The PDK used here is ASAP7 with modified .lib files: the timing, capacitance and power values were changed, while the .lef, .gds and wire RC files are unchanged. All results below are for the modified .lib, and differ from what the original PDK gives.

$ cat src/rtl/mrv1_ifetch.sv
// mrv1_ifetch: instruction-fetch front end between the IMT scheduler and decode.
// Three FIFOs: request queue (RQ, scheduler issues), tag queue (TQ, requests in
// flight to imem) and response FIFO (RF, instructions waiting for decode).
// Per-thread flush kills older work in all three queues.
// Optional feature: define MRV1_IFETCH_BYPASS_EN to let an issue reach imem in
// the same cycle when RQ is empty and credit is available.
module mrv1_ifetch #(
    parameter int NUM_TW_P      = 8,
    parameter int RSP_Q_DEPTH_P = 4,
    localparam int tid_width_lp = (NUM_TW_P > 1) ? $clog2(NUM_TW_P) : 1
) (
    input  logic                    clk_i,
    input  logic                    rst_ni,
    input  logic                    sched_vld_i,
    input  logic [tid_width_lp-1:0] sched_tid_i,
    input  logic [31:0]             sched_pc_i,
    input  logic                    flush_vld_i,
    input  logic [tid_width_lp-1:0] flush_tid_i,
    output logic                    imem_req_vld_o,
    output logic [31:0]             imem_req_addr_o,
    input  logic                    imem_req_rdy_i,
    input  logic                    imem_rsp_vld_i,
    input  logic [31:0]             imem_rsp_data_i,
    output logic                    dec_vld_o,
    input  logic                    dec_rdy_i,
    output logic [tid_width_lp-1:0] dec_tid_o,
    output logic [31:0]             dec_pc_o,
    output logic [31:0]             dec_instr_o,
    output logic                    fetch_done_o,
    output logic [tid_width_lp-1:0] fetch_tid_o,
    output logic [31:0]             fetch_pc_o,
    output logic [1:0]              err_o
);
    localparam int RQ_PW = tid_width_lp;
    localparam int RQ_CW = $clog2(NUM_TW_P + 1);
    localparam int SQ_PW = (RSP_Q_DEPTH_P > 1) ? $clog2(RSP_Q_DEPTH_P) : 1;
    localparam int SQ_CW = $clog2(RSP_Q_DEPTH_P + 1);

    typedef struct packed {
        logic [tid_width_lp-1:0] tid;
        logic [31:0]             pc;
        logic                    v;
    } rq_ent_t;

    typedef struct packed {
        logic [tid_width_lp-1:0] tid;
        logic [31:0]             pc;
        logic                    kill;
    } tq_ent_t;

    typedef struct packed {
        logic [tid_width_lp-1:0] tid;
        logic [31:0]             pc;
        logic [31:0]             instr;
        logic                    v;
    } rf_ent_t;

    rq_ent_t            rq_mem [NUM_TW_P];
    tq_ent_t            tq_mem [RSP_Q_DEPTH_P];
    rf_ent_t            rf_mem [RSP_Q_DEPTH_P];
    logic [RQ_PW-1:0]   rq_rd, rq_wr;
    logic [RQ_CW-1:0]   rq_cnt;
    logic [SQ_PW-1:0]   tq_rd, tq_wr, rf_rd, rf_wr;
    logic [SQ_CW-1:0]   tq_cnt, rf_cnt;
    logic               req_hold;
    logic [1:0]         err_q;

    rq_ent_t            rq_head;
    tq_ent_t            tq_head, tq_wdata;
    rf_ent_t            rf_head;
    logic               rq_empty, rq_full, credit;
    logic               req_vld, req_fire, req_bypass, rq_skip;
    logic [31:0]        req_addr;
    logic               rq_push, rq_push_ok, rq_pop;
    logic               rsp_take, rsp_keep, rf_flush_head, rf_pop, dec_fire;

    // RQ is sized to NUM_TW_P, which need not be a power of two
    function automatic logic [RQ_PW-1:0] rq_nxt(input logic [RQ_PW-1:0] p);
        return (p == RQ_PW'(NUM_TW_P - 1)) ? '0 : p + 1'b1;
    endfunction

    assign rq_head  = rq_mem[rq_rd];
    assign tq_head  = tq_mem[tq_rd];
    assign rf_head  = rf_mem[rf_rd];
    assign rq_empty = (rq_cnt == '0);
    assign rq_full  = (rq_cnt == RQ_CW'(NUM_TW_P));
    // Every fired request reserves a slot in RF, so RF can never overflow
    assign credit   = (32'(tq_cnt) + 32'(rf_cnt)) < 32'(RSP_Q_DEPTH_P);

    // Request selection: held request first, then RQ head, then optional bypass
    always_comb begin
        req_vld    = 1'b0;
        req_addr   = '0;
        req_bypass = 1'b0;
        rq_skip    = 1'b0;
        if (req_hold) begin
            req_vld  = 1'b1;
            req_addr = rq_head.pc;
        end else if (!rq_empty) begin
            if (!rq_head.v) begin
                rq_skip = 1'b1;
            end else if (credit) begin
                req_vld  = 1'b1;
                req_addr = rq_head.pc;
            end
        end
`ifdef MRV1_IFETCH_BYPASS_EN
        else if (sched_vld_i && credit) begin
            req_vld    = 1'b1;
            req_addr   = sched_pc_i;
            req_bypass = 1'b1;
        end
`endif
    end

    assign req_fire   = req_vld & imem_req_rdy_i;
    assign rq_pop     = (req_fire & ~req_bypass) | rq_skip;
    assign rq_push    = sched_vld_i & ~(req_fire & req_bypass);
    assign rq_push_ok = rq_push & (~rq_full | rq_pop);

    // A bypassed issue is never flushed by a same-cycle flush; a queued one may be
    always_comb begin
        tq_wdata = '0;
        if (req_bypass) begin
            tq_wdata.tid  = sched_tid_i;
            tq_wdata.pc   = sched_pc_i;
            tq_wdata.kill = 1'b0;
        end else begin
            tq_wdata.tid  = rq_head.tid;
            tq_wdata.pc   = rq_head.pc;
            tq_wdata.kill = ~rq_head.v | (flush_vld_i & (flush_tid_i == rq_head.tid));
        end
    end

    assign rsp_take      = imem_rsp_vld_i & (tq_cnt != '0);
    assign rsp_keep      = rsp_take & ~tq_head.kill & ~(flush_vld_i & (flush_tid_i == tq_head.tid));
    assign rf_flush_head = flush_vld_i & (flush_tid_i == rf_head.tid);
    assign dec_vld_o     = (rf_cnt != '0) & rf_head.v & ~rf_flush_head;
    assign dec_fire      = dec_vld_o & dec_rdy_i;
    assign rf_pop        = (rf_cnt != '0) & (dec_fire | ~rf_head.v | rf_flush_head);

    assign imem_req_vld_o  = req_vld;
    assign imem_req_addr_o = req_vld ? req_addr : '0;
    assign dec_tid_o       = dec_vld_o ? rf_head.tid : '0;
    assign dec_pc_o        = dec_vld_o ? rf_head.pc : '0;
    assign dec_instr_o     = dec_vld_o ? rf_head.instr : '0;
    assign fetch_done_o    = dec_fire;
    assign fetch_tid_o     = dec_fire ? rf_head.tid : '0;
    assign fetch_pc_o      = dec_fire ? rf_head.pc + 32'd4 : '0;
    assign err_o           = err_q;

    // Queue storage: flush marks older entries first, then the same-cycle push lands unflushed
    always_ff @(posedge clk_i) begin
        if (flush_vld_i) begin
            for (int i = 0; i < NUM_TW_P; i++)
                if (rq_mem[i].tid == flush_tid_i) rq_mem[i].v <= 1'b0;
            for (int i = 0; i < RSP_Q_DEPTH_P; i++) begin
                if (tq_mem[i].tid == flush_tid_i) tq_mem[i].kill <= 1'b1;
                if (rf_mem[i].tid == flush_tid_i) rf_mem[i].v <= 1'b0;
            end
        end
        if (rq_push_ok) rq_mem[rq_wr] <= '{tid: sched_tid_i, pc: sched_pc_i, v: 1'b1};
        if (req_fire)   tq_mem[tq_wr] <= tq_wdata;
        if (rsp_keep)   rf_mem[rf_wr] <= '{tid: tq_head.tid, pc: tq_head.pc, instr: imem_rsp_data_i, v: 1'b1};
    end

    // Pointers, occupancy counts, bus-hold flag and sticky errors
    always_ff @(posedge clk_i) begin
        if (!rst_ni) begin
            rq_rd <= '0; rq_wr <= '0; rq_cnt <= '0;
            tq_rd <= '0; tq_wr <= '0; tq_cnt <= '0;
            rf_rd <= '0; rf_wr <= '0; rf_cnt <= '0;
            req_hold <= 1'b0;
            err_q    <= '0;
        end else begin
            if (rq_pop)     rq_rd <= rq_nxt(rq_rd);
            if (rq_push_ok) rq_wr <= rq_nxt(rq_wr);
            rq_cnt <= rq_cnt + RQ_CW'(rq_push_ok) - RQ_CW'(rq_pop);
            if (rsp_take)   tq_rd <= tq_rd + 1'b1;
            if (req_fire)   tq_wr <= tq_wr + 1'b1;
            tq_cnt <= tq_cnt + SQ_CW'(req_fire) - SQ_CW'(rsp_take);
            if (rf_pop)     rf_rd <= rf_rd + 1'b1;
            if (rsp_keep)   rf_wr <= rf_wr + 1'b1;
            rf_cnt <= rf_cnt + SQ_CW'(rsp_keep) - SQ_CW'(rf_pop);
            req_hold <= req_vld & ~imem_req_rdy_i;
            if (rq_push & ~rq_push_ok)           err_q[0] <= 1'b1;
            if (imem_rsp_vld_i && tq_cnt == '0)  err_q[1] <= 1'b1;
        end
    end
endmodule

$ cat config.mk
export PLATFORM = asap7
export DESIGN_NAME = mrv1_ifetch
export DESIGN_NICKNAME = d
export VERILOG_FILES = /design/src/rtl/mrv1_ifetch.sv
export SDC_FILE = /design/constraint.sdc
export NUM_CORES = 1
export LEC_CHECK = 0
export BC_NLDM_LIB_FILES = /design/modified/asap7sc7p5t_AO_RVT_FF_nldm_211120.lib /design/modified/asap7sc7p5t_INVBUF_RVT_FF_nldm_220122.lib /design/modified/asap7sc7p5t_OA_RVT_FF_nldm_211120.lib /design/modified/asap7sc7p5t_SIMPLE_RVT_FF_nldm_211120.lib /design/modified/asap7sc7p5t_SEQ_RVT_FF_nldm_220123.lib
export BUFFER_PORTS_ARGS = -buffer_cell BUFx2_ASAP7_75t_R
export CORE_MARGIN = 3
export CORE_UTILIZATION = 40
export CORNER = BC
export CTS_CLUSTER_DIAMETER = 8
export DETAILED_ROUTE_END_ITERATION = 16
export HOLD_SLACK_MARGIN = 3.0
export MAX_ROUTING_LAYER = M5
export SYNTH_ARGS = -nofsm -noshare
export SYNTH_HDL_FRONTEND = slang
export SYNTH_SLANG_ARGS = --single-unit
$ cat constraint.sdc
# times in ps, capacitances in fF
create_clock -name clk_i -period 330 [get_ports clk_i]
set_input_delay 16.5 -clock clk_i [delete_from_list [all_inputs] [get_ports clk_i]]
set_output_delay 16.5 -clock clk_i [all_outputs]
set_load 5 [all_outputs]
$ cat asap7_excerpts/config.mk
# Some lines of asap7/config.mk
# The design's config.mk overrides what is set with ?=.
export DONT_USE_CELLS          = *x1p*_ASAP7* *xp*_ASAP7*
export DONT_USE_CELLS          += SDF* ICG*
export MIN_ROUTING_LAYER       ?= M2
export MIN_CLK_ROUTING_LAYER   ?= M4
export MAX_ROUTING_LAYER       ?= M7
$ cat asap7_excerpts/tech.lef
# Some lines of asap7/lef/asap7_tech_1x_201209.lef
LAYER M1
  TYPE ROUTING ;
  DIRECTION VERTICAL ;
  PITCH 0.036 ;
  WIDTH 0.018 ;
END M1
LAYER M2
  TYPE ROUTING ;
  DIRECTION HORIZONTAL ;
  WIDTH 0.018 ;
  PITCH 0.045 0.036 ;
END M2
LAYER M3
  TYPE ROUTING ;
  DIRECTION VERTICAL ;
  PITCH 0.036 ;
  WIDTH 0.018 ;
END M3
LAYER M4
  TYPE ROUTING ;
  DIRECTION HORIZONTAL ;
  PITCH 0.048 ;
  WIDTH 0.024 ;
END M4
LAYER M5
  TYPE ROUTING ;
  DIRECTION VERTICAL ;
  PITCH 0.048 ;
  WIDTH 0.024 ;
END M5
LAYER M6
  TYPE ROUTING ;
  DIRECTION HORIZONTAL ;
  PITCH 0.064 ;
  WIDTH 0.032 ;
END M6
LAYER M7
  TYPE ROUTING ;
  DIRECTION VERTICAL ;
  PITCH 0.064 ;
  WIDTH 0.032 ;
  TYPE ROUTING ;
  DIRECTION VERTICAL ;
END M7
# Some lines of asap7/lef/asap7sc7p5t_28_R_1x_220121a.lef
SITE asap7sc7p5t
  CLASS CORE ;
  SIZE 0.054 BY 0.270 ;
END asap7sc7p5t
$ cat asap7_excerpts/setRC.tcl
# Some lines of asap7/setRC.tcl
# Resistance in kohm and capacitance in fF, per um of wire. Final timing uses extracted values instead.
set_layer_rc -layer M2 -resistance 4.62311E-02 -capacitance 1.84542E-01
set_layer_rc -layer M3 -resistance 3.63251E-02 -capacitance 1.53955E-01
set_layer_rc -layer M4 -resistance 2.03083E-02 -capacitance 1.89434E-01
set_layer_rc -layer M5 -resistance 1.93005E-02 -capacitance 1.71593E-01
set_layer_rc -layer M6 -resistance 1.18619E-02 -capacitance 1.76146E-01
set_layer_rc -layer M7 -resistance 1.25311E-02 -capacitance 1.47030E-01
set_wire_rc -signal -resistance 3.23151E-02 -capacitance 1.73323E-01
set_wire_rc -clock -resistance 5.13971E-02 -capacitance 1.44549E-01
$ cat asap7_excerpts/modified/cells.lib
/* Modified .lib (not the original ASAP7 values) */
/* Excerpt of the modified library that the flow read. Cells: for some kinds of gate, the type with
   the most total area after synthesis of the first run. Some cells of the worst setup path after
   synthesis of the first run are included. Delay tables are given for some arcs of that path, cut
   to the rows and columns near its slews and loads. Where several tables fit an arc's edges, the
   slowest sets its delay; tables that set no delay on this path are left out. Further tables are
   examples, with their first few index points only. All files have the units and conditions of the
   first. Other cells, attributes and tables are omitted. */
/* /design/modified/asap7sc7p5t_AO_RVT_FF_nldm_211120.lib (modified) */
library (asap7sc7p5t_AO_RVT_FF_nldm_211120) {
  delay_model : table_lookup;
  capacitive_load_unit (1,ff);
  leakage_power_unit : "1pW";
  time_unit : "1ps";
  voltage_unit : "1V";
  nom_voltage : 0.77;
  lu_table_template (delay_template_7x7_x1) {
    variable_1 : input_net_transition;
    variable_2 : total_output_net_capacitance;
  }
  cell (AO21x1_ASAP7_75t_R) {
    area : 0.08748;
    leakage_power () {
      value : 71.3531;
    }
    pin (Y) {
      direction : output;
      function : "(A1 * A2) + (B)";
      timing () {
        related_pin : "B";
        timing_sense : positive_unate;
        timing_type : combinational;
        when : "(!A1 * A2)";
        cell_fall (delay_template_7x7_x1) {
          index_1 ("5, 10, 20");
          index_2 ("0.72, 1.44");
          values ( \
            "9.74084, 11.1598", \
            "10.4655, 11.8855", \
            "11.823, 13.2572" \
          );
        }
      }
    }
    pin (A1) {
      direction : input;
      capacitance : 0.589008;
    }
    pin (A2) {
      direction : input;
      capacitance : 0.602464;
    }
    pin (B) {
      direction : input;
      capacitance : 0.60274;
    }
  }
}
/* /design/modified/asap7sc7p5t_INVBUF_RVT_FF_nldm_220122.lib (modified) */
library (asap7sc7p5t_INVBUF_RVT_FF_nldm_211120) {
  lu_table_template (delay_template_7x7_x1) {
    variable_1 : input_net_transition;
    variable_2 : total_output_net_capacitance;
  }
  cell (BUFx2_ASAP7_75t_R) {
    area : 0.0729;
    leakage_power () {
      value : 85.239;
    }
    pin (Y) {
      direction : output;
      function : "A";
      timing () {
        related_pin : "A";
        timing_sense : positive_unate;
        timing_type : combinational;
        cell_rise (delay_template_7x7_x1) {
          index_1 ("10, 20");
          index_2 ("2.88, 5.76, 11.52");
          values ( \
            "11.3437, 14.1341, 19.41", \
            "13.1921, 15.9755, 21.2506" \
          );
        }
      }
    }
    pin (A) {
      direction : input;
      capacitance : 0.611665;
    }
  }
  cell (INVx1_ASAP7_75t_R) {
    area : 0.04374;
    leakage_power () {
      value : 37.8348;
    }
    pin (Y) {
      direction : output;
      function : "!A";
      timing () {
        related_pin : "A";
        timing_sense : negative_unate;
        timing_type : combinational;
        cell_rise (delay_template_7x7_x1) {
          index_1 ("5, 10");
          index_2 ("0.72, 1.44");
          values ( \
            "4.73622, 6.5371", \
            "6.08402, 8.07062" \
          );
        }
      }
    }
    pin (A) {
      direction : input;
      capacitance : 0.670042;
    }
  }
}
/* /design/modified/asap7sc7p5t_OA_RVT_FF_nldm_211120.lib (modified) */
library (asap7sc7p5t_OA_RVT_FF_nldm_211120) {
  lu_table_template (delay_template_7x7_x1) {
    variable_1 : input_net_transition;
    variable_2 : total_output_net_capacitance;
  }
  power_lut_template (power_template_7x7_x1) {
    variable_1 : input_transition_time;
    variable_2 : total_output_net_capacitance;
  }
  cell (OA21x2_ASAP7_75t_R) {
    area : 0.10206;
    leakage_power () {
      value : 123.129;
    }
    pin (Y) {
      direction : output;
      function : "(A1 * B) + (A2 * B)";
      timing () {
        related_pin : "B";
        timing_sense : positive_unate;
        timing_type : combinational;
        when : "(A1 * !A2)";
        cell_fall (delay_template_7x7_x1) {
          index_1 ("5, 10, 20");
          index_2 ("2.88, 5.76");
          values ( \
            "12.5824, 15.785", \
            "14.0054, 17.2146", \
            "16.692, 19.9218" \
          );
        }
      }
      internal_power () {
        related_pin : "B";
        when : "(!A1 * A2)";
        rise_power (power_template_7x7_x1) {
          index_1 ("5, 10");
          index_2 ("1.44, 2.88, 5.76");
          values ( \
            "0.172458, 0.180439, 0.189333", \
            "0.167772, 0.175223, 0.184589" \
          );
        }
      }
    }
    pin (A1) {
      direction : input;
      capacitance : 0.698743;
    }
    pin (A2) {
      direction : input;
      capacitance : 0.732794;
    }
    pin (B) {
      direction : input;
      capacitance : 0.719043;
    }
  }
}
/* /design/modified/asap7sc7p5t_SIMPLE_RVT_FF_nldm_211120.lib (modified) */
library (asap7sc7p5t_SIMPLE_RVT_FF_nldm_250407) {
  lu_table_template (delay_template_7x7) {
    variable_1 : input_net_transition;
    variable_2 : total_output_net_capacitance;
  }
  power_lut_template (power_template_7x7) {
    variable_1 : input_transition_time;
    variable_2 : total_output_net_capacitance;
  }
  cell (AND2x2_ASAP7_75t_R) {
    area : 0.08748;
    cell_leakage_power : 86.82;
    leakage_power () {
      value : 86.82;
    }
    pin (Y) {
      direction : output;
      function : "(A * B)";
      timing () {
        related_pin : "B";
        timing_sense : positive_unate;
        timing_type : combinational;
        cell_rise (delay_template_7x7) {
          index_1 ("5, 10");
          index_2 ("1.44, 2.88");
          values ( \
            "10.6234, 12.4567", \
            "11.6854, 13.5108" \
          );
        }
      }
    }
    pin (A) {
      direction : input;
      capacitance : 0.571182;
    }
    pin (B) {
      direction : input;
      capacitance : 0.582781;
    }
  }
  cell (FAx1_ASAP7_75t_R) {
    area : 0.20412;
    cell_leakage_power : 126.524;
    leakage_power () {
      value : 126.524;
    }
    pin (CON) {
      direction : output;
      function : "(!A * !B) + (!A * !CI) + (!B * !CI)";
      timing () {
        related_pin : "CI";
        timing_sense : negative_unate;
        timing_type : combinational;
        when : "(!A * B)";
        cell_rise (delay_template_7x7) {
          index_1 ("5, 10, 20");
          index_2 ("0.72, 1.44");
          values ( \
            "9.70186, 12.497", \
            "10.7281, 13.5414", \
            "12.947, 15.7476" \
          );
        }
      }
    }
    pin (SN) {
      direction : output;
      function : "(A * B * !CI) + (A * !B * CI) + (!A * B * CI) + (!A * !B * !CI)";
    }
    pin (A) {
      direction : input;
      capacitance : 2.00241;
    }
    pin (B) {
      direction : input;
      capacitance : 2.19714;
    }
    pin (CI) {
      direction : input;
      capacitance : 1.61826;
    }
  }
  cell (NAND2x1_ASAP7_75t_R) {
    area : 0.08748;
    cell_leakage_power : 75.2135;
    leakage_power () {
      value : 75.2135;
    }
    pin (Y) {
      direction : output;
      function : "(!A) + (!B)";
      timing () {
        related_pin : "A";
        timing_sense : negative_unate;
        timing_type : combinational;
        cell_rise (delay_template_7x7) {
          index_1 ("5, 10");
          index_2 ("0.72, 1.44, 2.88");
          values ( \
            "5.73866, 7.22033, 10.1005", \
            "6.95155, 8.44207, 11.3418" \
          );
        }
      }
      internal_power () {
        related_pin : "B";
        rise_power (power_template_7x7) {
          index_1 ("5, 10");
          index_2 ("0.72, 1.44, 2.88");
          values ( \
            "0.300431, 0.328468, 0.354121", \
            "0.274011, 0.298336, 0.326629" \
          );
        }
      }
    }
    pin (A) {
      direction : input;
      capacitance : 0.852394;
    }
    pin (B) {
      direction : input;
      capacitance : 0.853634;
    }
  }
  cell (NOR2x1_ASAP7_75t_R) {
    area : 0.08748;
    cell_leakage_power : 83.0299;
    leakage_power () {
      value : 83.0299;
    }
    pin (Y) {
      direction : output;
      function : "(!A * !B)";
      timing () {
        related_pin : "B";
        timing_sense : negative_unate;
        timing_type : combinational;
        cell_fall (delay_template_7x7) {
          index_1 ("5, 10, 20");
          index_2 ("0.72, 1.44, 2.88");
          values ( \
            "4.09286, 5.38747, 7.85331", \
            "5.03656, 6.44135, 8.93123", \
            "6.25531, 8.11281, 11.0833" \
          );
        }
      }
    }
    pin (A) {
      direction : input;
      capacitance : 1.14391;
    }
    pin (B) {
      direction : input;
      capacitance : 1.1594;
    }
  }
  cell (OR3x1_ASAP7_75t_R) {
    area : 0.08748;
    cell_leakage_power : 79.3593;
    leakage_power () {
      value : 79.3593;
    }
    pin (Y) {
      direction : output;
      function : "(A) + (B) + (C)";
      timing () {
        related_pin : "A";
        timing_sense : positive_unate;
        timing_type : combinational;
        cell_rise (delay_template_7x7) {
          index_1 ("5, 10, 20");
          index_2 ("0.72, 1.44, 2.88");
          values ( \
            "6.98987, 8.44627, 11.1761", \
            "7.97454, 9.43278, 12.1678", \
            "9.31952, 10.7988, 13.5712" \
          );
        }
      }
    }
    pin (A) {
      direction : input;
      capacitance : 0.732138;
    }
    pin (B) {
      direction : input;
      capacitance : 0.686769;
    }
    pin (C) {
      direction : input;
      capacitance : 0.72382;
    }
  }
  cell (XNOR2x2_ASAP7_75t_R) {
    area : 0.16038;
    pin (Y) {
      direction : output;
      function : "(A * B) + (!A * !B)";
      timing () {
        related_pin : "B";
        timing_sense : non_unate;
        timing_type : combinational;
        cell_rise (delay_template_7x7) {
          index_1 ("5, 10");
          index_2 ("1.44, 2.88");
          values ( \
            "14.6019, 16.2385", \
            "15.6586, 17.2902" \
          );
        }
      }
    }
    pin (A) {
      direction : input;
      capacitance : 1.07142;
    }
    pin (B) {
      direction : input;
      capacitance : 1.0042;
    }
  }
  cell (XOR2x2_ASAP7_75t_R) {
    area : 0.16038;
    cell_leakage_power : 175.069;
    leakage_power () {
      value : 175.069;
    }
    pin (Y) {
      direction : output;
      function : "(A * !B) + (!A * B)";
    }
    pin (A) {
      direction : input;
      capacitance : 0.985868;
    }
    pin (B) {
      direction : input;
      capacitance : 1.07092;
    }
  }
}
/* /design/modified/asap7sc7p5t_SEQ_RVT_FF_nldm_220123.lib (modified) */
library (asap7sc7p5t_SEQ_RVT_FF_nldm_220123) {
  lu_table_template (delay_template_7x7) {
    variable_1 : input_net_transition;
    variable_2 : total_output_net_capacitance;
  }
  power_lut_template (passive_power_template_7x1) {
    variable_1 : input_transition_time;
  }
  cell (DFFHQNx1_ASAP7_75t_R) {
    area : 0.2916;
    leakage_power () {
      value : 143.163;
    }
    pin (QN) {
      direction : output;
      function : "IQN";
      timing () {
        related_pin : "CLK";
        timing_sense : non_unate;
        timing_type : rising_edge;
        cell_rise (delay_template_7x7) {
          index_1 ("5, 10, 20");
          index_2 ("2.88, 5.76");
          values ( \
            "46.7862, 56.8145", \
            "48.4794, 58.5302", \
            "51.3378, 61.3677" \
          );
        }
      }
    }
    pin (CLK) {
      direction : input;
      capacitance : 0.428048;
      internal_power () {
        when : "(!D * !QN)";
        fall_power (passive_power_template_7x1) {
          index_1 ("5, 10");
          values ( \
            "0.70804, 0.702325" \
          );
        }
      }
    }
    pin (D) {
      direction : input;
      capacitance : 0.509507;
    }
    ff (IQN,IQNN) {
      clocked_on : "CLK";
      next_state : "!D";
    }
  }
}
The following results are with the modified .lib, not the original.
# == Use of the excerpt's cells after synthesis of the first run ==
# synth_cells_by_type
cell,n,total_area_um2
DFFHQNx1,738,215.201
NAND2x1,625,54.675
OA21x2,371,37.864
AND2x2,348,30.443
AO21x1,332,29.043
BUFx2,248,18.079
NOR2x1,181,15.834
INVx1,333,14.565
OR3x1,93,8.136
XOR2x2,48,7.698
XNOR2x2,36,5.774
FAx1,3,0.612
types not in the excerpt (27),739,82.348
all cells,4095,520.273

# == Cell delays on the worst setup path before layout of the first run ==
# OpenSTA, ideal clock, no wires.
# synth_launch
kind,register to register
launch_clk_at_ps,0.0
# synth_arcs
cell,arc,edge_in_out,input_transition_ps,fanout,output_load_fF,cell_delay_ps
DFFHQNx1,CLK to QN,rise to rise,0.0,4,3.85,48.5
BUFx6f,A to Y,rise to rise,34.5,10,8.04,14.1
BUFx6f,A to Y,rise to rise,8.3,10,6.56,9.7
BUFx3,A to Y,rise to rise,6.8,10,7.03,12.1
BUFx2,A to Y,rise to rise,11.6,10,7.29,15.8
NOR2x1,B to Y,rise to fall,16.7,1,0.60,5.6
AO21x1,B to Y,fall to fall,8.4,1,0.60,10.0
AO21x1,A2 to Y,fall to fall,4.3,3,2.04,11.1
AO21x1,A2 to Y,fall to fall,8.7,1,0.71,9.4
OA21x2,B to Y,fall to fall,4.6,4,4.08,13.8
XNOR2x2,A to Y,fall to rise,12.5,2,2.16,16.9
NOR2x1,B to Y,rise to fall,8.0,1,1.62,6.3
FAx1,CI to CON,fall to rise,13.6,1,1.00,12.6
XNOR2x2,B to Y,rise to fall,23.1,1,0.91,19.5
XNOR2x2,B to Y,fall to rise,5.7,1,0.58,13.8
AND2x2,B to Y,rise to rise,4.9,1,0.51,9.4
# synth_capture
arrival_time_ps,228.8
required_time_ps,313.7
path_slack_ps,84.9

The following results are with the modified .lib, not the original.
==> results of run 1 <==
## timing repair
action                                  in CTS  in global routing
pin swaps                                    0                 23
endpoints found under the setup margin      38                 56
setup buffers                                2                 11
hold buffers                               443                  0
gates resized for setup                      7                 10
endpoints found under the hold margin      457                  0
## power by group
group          total (mW)  switching, mW  internal (mW)  leakage, nW
registers            6.06          0.799           5.26          100
logic                7.89           3.90           3.99          280
clock network        2.57           1.37           1.19         20.2
## how the worst min path moves through the flow
stage,startpoint,endpoint,cells after the start
after floorplan,sched_pc_i[30],rq_mem[1][31],1
after global placement,imem_rsp_data_i[11],rf_mem[0][12],2
after detailed placement,imem_rsp_data_i[8],rf_mem[0][9],2
after CTS,imem_rsp_data_i[18],rf_mem[1][19],7
after global routing,sched_tid_i[2],rq_mem[2][35],6
final,sched_tid_i[2],rq_mem[2][35],6
## critical path, cell delays in order, from the launching register on
cell and delay [ps]:
DFFHQNx3_ASAP7_75t_R 60, BUFx6f_ASAP7_75t_R 13, BUFx4f_ASAP7_75t_R 13, BUFx6f_ASAP7_75t_R 14
OA211x2_ASAP7_75t_R 52, OA21x2_ASAP7_75t_R 15, BUFx2_ASAP7_75t_R 12
## placed cells by master, fill, tap and decap left out, drive strengths merged, types with 18 or more instances in the layout
cell    instances
AND2          348
AND3           82
AND4           18
AO21          332
AOI21         161
BUF           821
DFFHQN        738
INV           364
NAND2         625
NOR2          181
OA21          371
OA211         272
OAI21          37
OR2            75
OR3            93
XNOR2          36
XOR2           50
## metal layers
layer,GRT usage,vias up,wire length (um)
M1,-,14400,-
M3,0.144,1170,5160
M2,0.196,19600,5340
M4,0.0172,174,777
M5,0.0104,0,222
M7,-,-,0
M6,-,0,0
## layout make-up
| cell class | count | area (um^2) | area share |
|---|---|---|---|
| Multi-Input combinational cell | 2720 | 267 | 0.452 |
| Sequential cell | 738 | 215 | 0.365 |
| Timing Repair Buffer | 768 | 59.9 | 0.102 |
| Clock buffer | 53 | 15.7 | 0.0265 |
| Inverter | 338 | 14.9 | 0.0253 |
| Tap cell | 331 | 9.65 | 0.0164 |
| Clock inverter | 41 | 7.71 | 0.0131 |
## per-stage QoR
stage	util	hold WS, ps	instances
after global placement	0.415	25.0	4439
after floorplan	-	14.5	4095
final	0.460	7.21	4989
after detailed placement	0.415	25.1	4439
after CTS	0.458	3.04	4978
after global routing	0.460	3.29	4989
## state kept, by name (all words and copies together), names as in the netlist, named ones only
register and flops:
rf_wr 2, tq_rd 2, rq_wr 3, rq_mem 288, rf_mem 272, tq_wr 2, rf_cnt 3, req_hold 1
rf_rd 2, rq_cnt 4, tq_mem 144, rq_rd 3, tq_cnt 3, err_o 2
## synthesized netlist by cell type (5+ instances only)
cell type,number,area [um^2]
BUFx3_ASAP7_75t_R,31,2.71
AOI21x1_ASAP7_75t_R,161,18.8
OR4x1_ASAP7_75t_R,10,1.02
BUFx6f_ASAP7_75t_R,19,2.77
NAND2x1_ASAP7_75t_R,625,54.7
OA21x2_ASAP7_75t_R,371,37.9
OA211x2_ASAP7_75t_R,272,31.7
DFFHQNx1_ASAP7_75t_R,738,215
XOR2x2_ASAP7_75t_R,48,7.70
NOR3x1_ASAP7_75t_R,7,1.12
AND4x1_ASAP7_75t_R,17,1.74
AO21x1_ASAP7_75t_R,332,29.0
INVx2_ASAP7_75t_R,5,0.292
AND3x1_ASAP7_75t_R,79,6.91
INVx1_ASAP7_75t_R,333,14.6
OR2x2_ASAP7_75t_R,75,6.56
NOR2x1_ASAP7_75t_R,181,15.8
BUFx2_ASAP7_75t_R,248,18.1
AND2x2_ASAP7_75t_R,348,30.4
XNOR2x2_ASAP7_75t_R,36,5.77
OR3x1_ASAP7_75t_R,93,8.14
OAI21x1_ASAP7_75t_R,37,4.32
## cells by family after synthesis
family,synth area share
compound gates,0.238
xor+xnor,0.0266
fa+ha+maj,0.00143
buf+inv,0.0741
flops,0.414
simple gates,0.246
==> run_results.csv, run 1 <==
group,metric,value,unit
status,status,"finished, final reports clean",
worst_setup_path,timing.reg2reg.setup_slack,45,ps
finish,flow.area_growth_from_synthesis,13.4,%
placement,postPlaceCellArea,532,um^2
global_route,gr-usage-all-layers,0.0985,
timing,fin_crit_sh,1.00,
yosys,ys_seq_area_frac,0.414,
global_route,first_global_vias,31600,
worst_setup_path,crit_arrival,313,ps
clock_network,h-tree-depth,2,
clock_network,tritoncts,"built",
clock_network,clockBufferDepth,3,
drt,vias_per_cell,7.09,
worst_setup_path,timing.critical_path.to_type,"output port",
drt,detail_route.drc_violations,0,
die,initial_core_util,0.405,
timing,max_slew_headroom_at_the_worst_pin,0.213,
finish,final_net_count,4696,
global_route,grt_start_max_net_pins,119,
timing,layout_min_cycle_time,330,ps
drt,detail_route.iter0.violations,681,
finish,fraction_of_layout_instances_using_a_drive_strength_above_1,0.439,
power_and_ir_drop,p_total,16.5,mW
timing,post-route-worst-setup-slack,0.122,ps
die,floorplan.die_area,1770,um^2
die,ios,216,
placement,buffer_ports.inserted,215,
global_route,wire_length_of_the_first_global_routing_pass,17500,um
die,die_w,42.1,um
finish,final_cell_area,590,um^2
clock_network,cts_num_sinks,738,
timing,final.setup_skew,8.71,ps
worst_setup_path,crit_path_start_kind,"flip-flop",
yosys,synthFlopType,"DFFHQNx1_ASAP7_75t_R",
timing,hold_viol,0,
timing,achievable-frequency,3030,MHz
timing,worstMarginPinSlew,252,ps
finish,antenna-diode-count,0,
clock_network,ctsRootBufferMaster,"BUFx8_ASAP7_75t_R",
timing,rsz0062_at_grt,"true",
yosys,synthesis.nets,4175,
worst_setup_path,worstReg2RegEnd,"rq_mem[4][12]",
drt,route.vias.total,35400,
flow_run,drv_cap,0,
die,die_height,42.1,um
worst_setup_path,critPathKind,"reg -> out",
die,core-area,1280,um^2
timing,setup_tns,0,ps
drt,postRouteAntennaNets,0,
placement,dp_hpwl,7480,um
placement,preCtsSetupSlack,42.2,ps
drt,finalWirelength,11500,um
clock_network,numCtsBuffers,50,
worst_setup_path,crit_required,314,ps
placement,gp_congestion,0.579,
clock_network,clk_latency,57,ps
worst_setup_path,worstRegToRegCells,10,
yosys,asyncSetResetFlopFracSynth,0,
global_route,total_congestion_overflow_after_global_routing,0,
power_and_ir_drop,peakVddDrop,0.00857,V
timing,final_max_slew_viol_count,0,
yosys,synthesis.yosys.warnings,1,
yosys,post_synth_inst_count,4095,
drt,dr.pass1.iters,4,
yosys,synth_cell_types,39,
min_path,min_path_type,"in -> reg",
yosys,synth_seq_cells,738,
power_and_ir_drop,pwrdens,28000,nW/um^2
drt,detail_route.wl_per_cell,2.30,um
die,placement_rows,132,
power_and_ir_drop,power.leakage,401,nW
clock_network,clkSlewWorstSetupHoldPaths,10,ps
worst_setup_path,crit_path_max_fanout,118,
finish,fillers,6551,
worst_setup_path,critPathCapture,"dec_instr_o[12]",
yosys,post_synth.cell_area_avg,0.127,um^2
yosys,syn-cell-area,520,um^2
timing,finalSetupViolCount,0,
No activity file was read; power rests on OpenSTA's default activity.
==> run 2, diff against run 1 <==
- CORE_UTILIZATION: 40 -> 50
- PLACE_DENSITY: unset -> 0.69
- clock period: 330 -> 430 ps (I/O delays scaled with it)
The following results are with the modified .lib, not the original.
==> run_results.csv, run 2 (synthesized netlist as in run 1, its figures left out) <==
group,metric,value,unit
status,status,"finished with violations",
status,violated_checks,"setup timing",
timing,layout_min_cycle_time,434,ps
finish,max_flop_register,"rq_mem",
global_route,grt_start_max_net_pins,112,
placement,buffer_ports.inserted,215,
finish,multi_input_area,267,um^2
flow_run,drv_cap,0,
timing,post-route-worst-setup-slack,-3.55,ps
worst_setup_path,crit_required,409,ps
worst_setup_path,critPathKind,"reg -> out",
finish,mostFrequentLayoutCell,"DFFHQNx1_ASAP7_75t_R",
drt,m4WireLength,770,um
drt,detail_route.wl_per_cell,2.25,um
power_and_ir_drop,power.leakage,388,nW
die,floorplan.die_area,1460,um^2
worst_setup_path,crit_path_max_fanout,111,
finish,fin_cells,4835,
global_route,total_congestion_overflow_after_global_routing,0,
drt,detail_route.drc_violations,0,
min_path,min_path_type,"in -> reg",
timing,worstMarginPinSlew,211,ps
placement,place.detailed.instances,4365,
drt,vias_per_cell,7.20,
die,ios,216,
clock_network,cts.repair_timing.setup_buffer_count,0,
clock_network,cts_resized,0,
global_route,first_global_vias,31600,
drt,postRouteAntennaNets,0,
power_and_ir_drop,pwrdens,21600,nW/um^2
timing,rsz0062_at_grt,"false",
timing,achievable-frequency,2310,MHz
drt,finalWirelength,10900,um
drt,route.vias.total,34800,
timing,final.setup_skew,12.3,ps
timing,finalSetupViolCount,4,
global_route,wire_length_of_the_first_global_routing_pass,16900,um
drt,dr.pass1.iters,4,
worst_setup_path,crit_path_start_kind,"flip-flop",
timing,final_max_slew_viol_count,0,
clock_network,clockBufferDepth,3,
clock_network,clkSlewWorstSetupHoldPaths,12,ps
drt,detail_route.iter0.violations,752,
placement,preCtsSetupSlack,97.5,ps
worst_setup_path,crit_arrival,412,ps
power_and_ir_drop,peakVddDrop,0.0106,V
finish,register_area,215,um^2
finish,largest_registers,"rq_mem: 288 flops, rf_mem: 272 flops, tq_mem: 144 flops",
clock_network,tritoncts,"built",
die,placement_rows,118,
clock_network,cts_hold_buf,384,
die,die_w,38.3,um
finish,final_net_count,4581,
worst_setup_path,timing.critical_path.to_type,"output port",
finish,fraction_of_layout_instances_using_a_drive_strength_above_1,0.423,
finish,antenna-diode-count,0,
clock_network,clk_latency,59,ps
finish,flow.area_growth_from_synthesis,11.0,%
finish,flip_flop_count_of_the_largest_register_after_layout,288,
clock_network,h-tree-depth,2,
die,die_height,38.3,um
placement,dp_hpwl,6910,um
die,core-area,1030,um^2
clock_network,numCtsBuffers,46,
finish,final_cell_mix,"DFFHQNx1_ASAP7_75t_R (734), NAND2x1_ASAP7_75t_R (625), BUFx2_ASAP7_75t_R (599)",
clock_network,ctsRootBufferMaster,"BUFx8_ASAP7_75t_R",
placement,gp_congestion,0.584,
drt,m2_length,4660,um
clock_network,cts_num_sinks,738,
global_route,gr-usage-all-layers,0.113,
drt,m3_wirelength,5160,um
finish,fillers,5456,
timing,hold_viol,0,
timing,fin_crit_sh,1.01,
timing,max_slew_headroom_at_the_worst_pin,0.342,
die,initial_core_util,0.507,
==> run 2: worst max-delay path, cell delays in order (launching register included) <==
cell	delay (ps)
DFFHQNx3_ASAP7_75t_R	79
BUFx6f_ASAP7_75t_R	20
BUFx6f_ASAP7_75t_R	33
OA211x2_ASAP7_75t_R	48
OR3x1_ASAP7_75t_R	17
AND3x1_ASAP7_75t_R	12
BUFx2_ASAP7_75t_R	13
==> run 2: cell type report <==
class / count / share of cell area
Clock buffer: 49 / 0.0252
Clock inverter: 37 / 0.0129
Inverter: 338 / 0.0257
Multi-Input combinational cell: 2720 / 0.462
Sequential cell: 738 / 0.373
Tap cell: 296 / 0.0149
Timing Repair Buffer: 657 / 0.0866
==> run 2: worst paths after layout <==
check                           start            endpoint  slack, ps  cells after the start
setup / recovery            flip-flop  imem_req_addr_o[4]         -4                      6
hold / removal    imem_rsp_data_i[20]       rf_mem[1][21]          9                      6
hold reg to reg          tq_mem[0][6]        tq_mem[0][6]         35                      1
setup reg to reg            flip-flop        tq_mem[2][5]         57                      7
==> run 2: metrics by stage <==
| stage | cell area [um^2] | power [mW] | util | hold slack (ps) | TNS (ps) |
|---|---|---|---|---|---|
| after floorplan | 520 | 9.69 | - | 19.5 | 0 |
| final | 578 | 12.5 | 0.563 | 8.79 | -7.35 |
| after global placement | 528 | 10.5 | 0.514 | 29.8 | 0 |
| after global routing | 578 | 12.9 | 0.563 | 5.51 | 0 |
| after detailed placement | 528 | 10.5 | 0.514 | 29.9 | 0 |
| after CTS | 578 | 12.6 | 0.563 | 3.00 | 0 |
==> run 2: layer usage <==
metal,GRT usage,part of all wire
M5,0.0174,0.028
M2,0.212,0.43
M6,-,0
M4,0.0161,0.071
M7,-,0
M3,0.175,0.47
==> run 2: power by group <==
group          switching, mW  internal, mW  total [mW]
sequential             0.617          4.03        4.65
combinational           2.95          3.03        5.98
clock                   1.02         0.855        1.87
total                   4.59          7.91        12.5
==> run 3, diff against run 2 <==
- CELL_PAD_IN_SITES_DETAIL_PLACEMENT: unset -> 0
- CELL_PAD_IN_SITES_GLOBAL_PLACEMENT: unset -> 1
- CORE_UTILIZATION: 50 -> 44
- PLACE_DENSITY: 0.69 -> unset
- PLACE_DENSITY_LB_ADDON: unset -> 0.1
- RECOVER_POWER: unset -> 50
- clock period: 430 -> 393 ps (I/O delays scaled with it)
The following results are with the modified .lib, not the original.
==> run_results.csv, run 3 (synthesized netlist as in run 1, its figures left out) <==
group,metric,value,unit
placement,gp_congestion,0.574,
timing,worstMarginPinSlew,258,ps
worst_setup_path,critPathKind,"reg -> out",
die,placement_rows,126,
drt,finalWirelength,11700,um
finish,max_flop_register,"rq_mem",
global_route,grtUsagem3,0.167,
timing,finalSetupViolCount,5,
worst_setup_path,timing.critical_path.slowest_cell_delay,74,ps
timing,final_max_slew_viol_count,0,
clock_network,tritoncts,"built",
finish,final_cell_mix,"DFFHQNx1_ASAP7_75t_R (734), BUFx2_ASAP7_75t_R (681), NAND2x1_ASAP7_75t_R (625)",
flow_run,drv_cap,0,
clock_network,ctsRootBufferMaster,"BUFx8_ASAP7_75t_R",
finish,fraction_of_layout_instances_using_a_drive_strength_above_1,0.431,
placement,place.detailed.instances,4404,
drt,detail_route.iter0.violations,691,
timing,final.setup_skew,9.27,ps
timing,timing.hold.ws,9.55,ps
placement,dp_hpwl,7490,um
finish,flow.area_growth_from_synthesis,12.0,%
global_route,total_congestion_overflow_after_global_routing,0,
global_route,global_route.peak_usage_layer,"M2",
drt,detail_route.drc_violations,0,
timing,fin_crit_sh,1.03,
clock_network,clockBufferDepth,3,
timing,post-route-worst-setup-slack,-12.4,ps
worst_setup_path,crit_path_max_fanout,142,
min_path,min_path_type,"in -> reg",
clock_network,h-tree-depth,2,
global_route,wire_length_of_the_first_global_routing_pass,17600,um
status,violated_checks,"setup timing",
timing,layout_min_cycle_time,405,ps
power_and_ir_drop,peakVddDrop,0.00665,V
die,ios,216,
worst_setup_path,crit_required,373,ps
power_and_ir_drop,p_total,13.9,mW
die,die_w,40.4,um
timing,hold_viol,0,
die,die_height,40.4,um
finish,mostFrequentLayoutCell,"DFFHQNx1_ASAP7_75t_R",
worst_setup_path,crit_arrival,386,ps
drt,route.vias.total,34800,
clock_network,clkSlewWorstSetupHoldPaths,8,ps
drt,postRouteAntennaNets,0,
global_route,global_route.usage.m2,0.210,
worst_setup_path,worstRegToRegCells,10,
clock_network,cts_num_sinks,738,
drt,vias_per_cell,7.07,
drt,dr.pass1.iters,4,
die,floorplan.die_area,1630,um^2
finish,fin_cells,4925,
worst_setup_path,path_buf_inv,3,
worst_setup_path,worstReg2RegEnd,"rf_mem[3][62]",
global_route,m4_track_utilization_from_global_routing,0.0158,
finish,final_net_count,4644,
die,initial_core_util,0.445,
global_route,first_global_vias,31300,
power_and_ir_drop,pwrdens,23800,nW/um^2
drt,detail_route.wl_per_cell,2.37,um
worst_setup_path,crit_path_start_kind,"flip-flop",
worst_setup_path,timing.reg2reg.setup_slack,35,ps
placement,buffer_ports.inserted,215,
worst_setup_path,cp_top_family,"flip-flops",
worst_setup_path,slowest_cell_on_crit_path,"DFFHQNx3_ASAP7_75t_R",
clock_network,clk_latency,58,ps
global_route,gr-usage-all-layers,0.109,
worst_setup_path,worstSetupPathDepth,6,
global_route,grt_start_max_net_pins,143,
worst_setup_path,timing.critical_path.to_type,"output port",
finish,flip_flop_count_of_the_largest_register_after_layout,288,
timing,setup_tns,-41.9,ps
finish,largest_registers,"rq_mem: 288 flops, rf_mem: 272 flops, tq_mem: 144 flops",
worst_setup_path,critPathCapture,"imem_req_addr_o[10]",
timing,rsz0062_at_grt,"false",
worst_setup_path,crit_path_cell_trace,"BUFx6f, BUFx6f, OA211x2, OR3x1, AND3x1, BUFx2",
finish,antenna-diode-count,0,
clock_network,numCtsBuffers,53,
worst_setup_path,path_common_cell,"BUFx6f_ASAP7_75t_R",
clock_network,cts_resized,0,
die,core-area,1170,um^2
status,status,"finished with violations",
power_and_ir_drop,power.leakage,391,nW
timing,max_slew_headroom_at_the_worst_pin,0.194,
timing,achievable-frequency,2470,MHz
==> run 3: cell count changes in the layout (fill, tap and decap cells not counted), moves of 2 or more <==
cell                      delta
BUFx2_ASAP7_75t_R           +82
BUFx6f_ASAP7_75t_R          -13
BUFx3_ASAP7_75t_R            -8
INVx5_ASAP7_75t_R            -7
BUFx16f_ASAP7_75t_R          +6
INVx3_ASAP7_75t_R            +6
BUFx5_ASAP7_75t_R            +4
CKINVDCx8_ASAP7_75t_R        +4
CKINVDCx10_ASAP7_75t_R       -2
CKINVDCx5p33_ASAP7_75t_R     -2
CKINVDCx6p67_ASAP7_75t_R     -2
INVx2_ASAP7_75t_R            +2
==> run 3: repair_timing <==
action / CTS / global route
hold endpoints to repair: 452 / 0
hold buffers: 421 / 0
setup buffers: 0 / 0
setup endpoints to repair: 0 / 2
==> run 3: cell type report <==
class / count / area [um^2]
inverters: 338 / 14.8
clock inverters: 36 / 6.33
repair buffers: 713 / 53.0
flip-flops and latches: 738 / 215
well taps: 316 / 9.21
clock buffers: 64 / 17.3
fillers: 6299 / 586
multi-input cells: 2720 / 267
==> run 3: power by group <==
part	leakage (nW)	switching, mW	internal (mW)
registers	100	0.673	4.43
logic	270	3.25	3.31
clock network	20.7	1.13	1.07
total	391	5.05	8.81
==> run 3: worst min path at each step <==
stage	start	endpoint	cells past startpoint
4_1_cts	sched_tid_i[1]	rq_mem[1][34]	6
5_1_grt	sched_tid_i[1]	rq_mem[1][34]	6
3_3_place_gp	imem_rsp_data_i[11]	rf_mem[0][12]	2
3_5_place_dp	imem_rsp_data_i[3]	rf_mem[0][4]	2
6_report	sched_vld_i	err_o[0]	6
2_1_floorplan	sched_pc_i[30]	rq_mem[1][31]	1
==> run 3: metrics by stage <==
step / instance area [um^2] / setup slack [ps] / util
after floorplan: 520 / 148 / -
after global placement: 530 / 80.2 / 0.453
after detailed placement: 530 / 80.2 / 0.453
after CTS: 584 / 29.9 / 0.500
after global routing: 583 / 0.229 / 0.499
final: 583 / -12.4 / 0.499
==> run 3: layer usage <==
metal / wire, um / part of all wire
M5: 238 / 0.020
M3: 5440 / 0.47
M2: 5360 / 0.46
M6: 0 / 0
M7: 0 / 0
M4: 638 / 0.055
==> run 3: worst register-to-register path, delay by kind of cell, from the launching register on <==
kind | cells | stage delay, ps
AOI/OAI and AO/OA | 4 | 91
DFF | 1 | 46
and+or+nand+nor | 3 | 104
buffers and inverters | 3 | 99
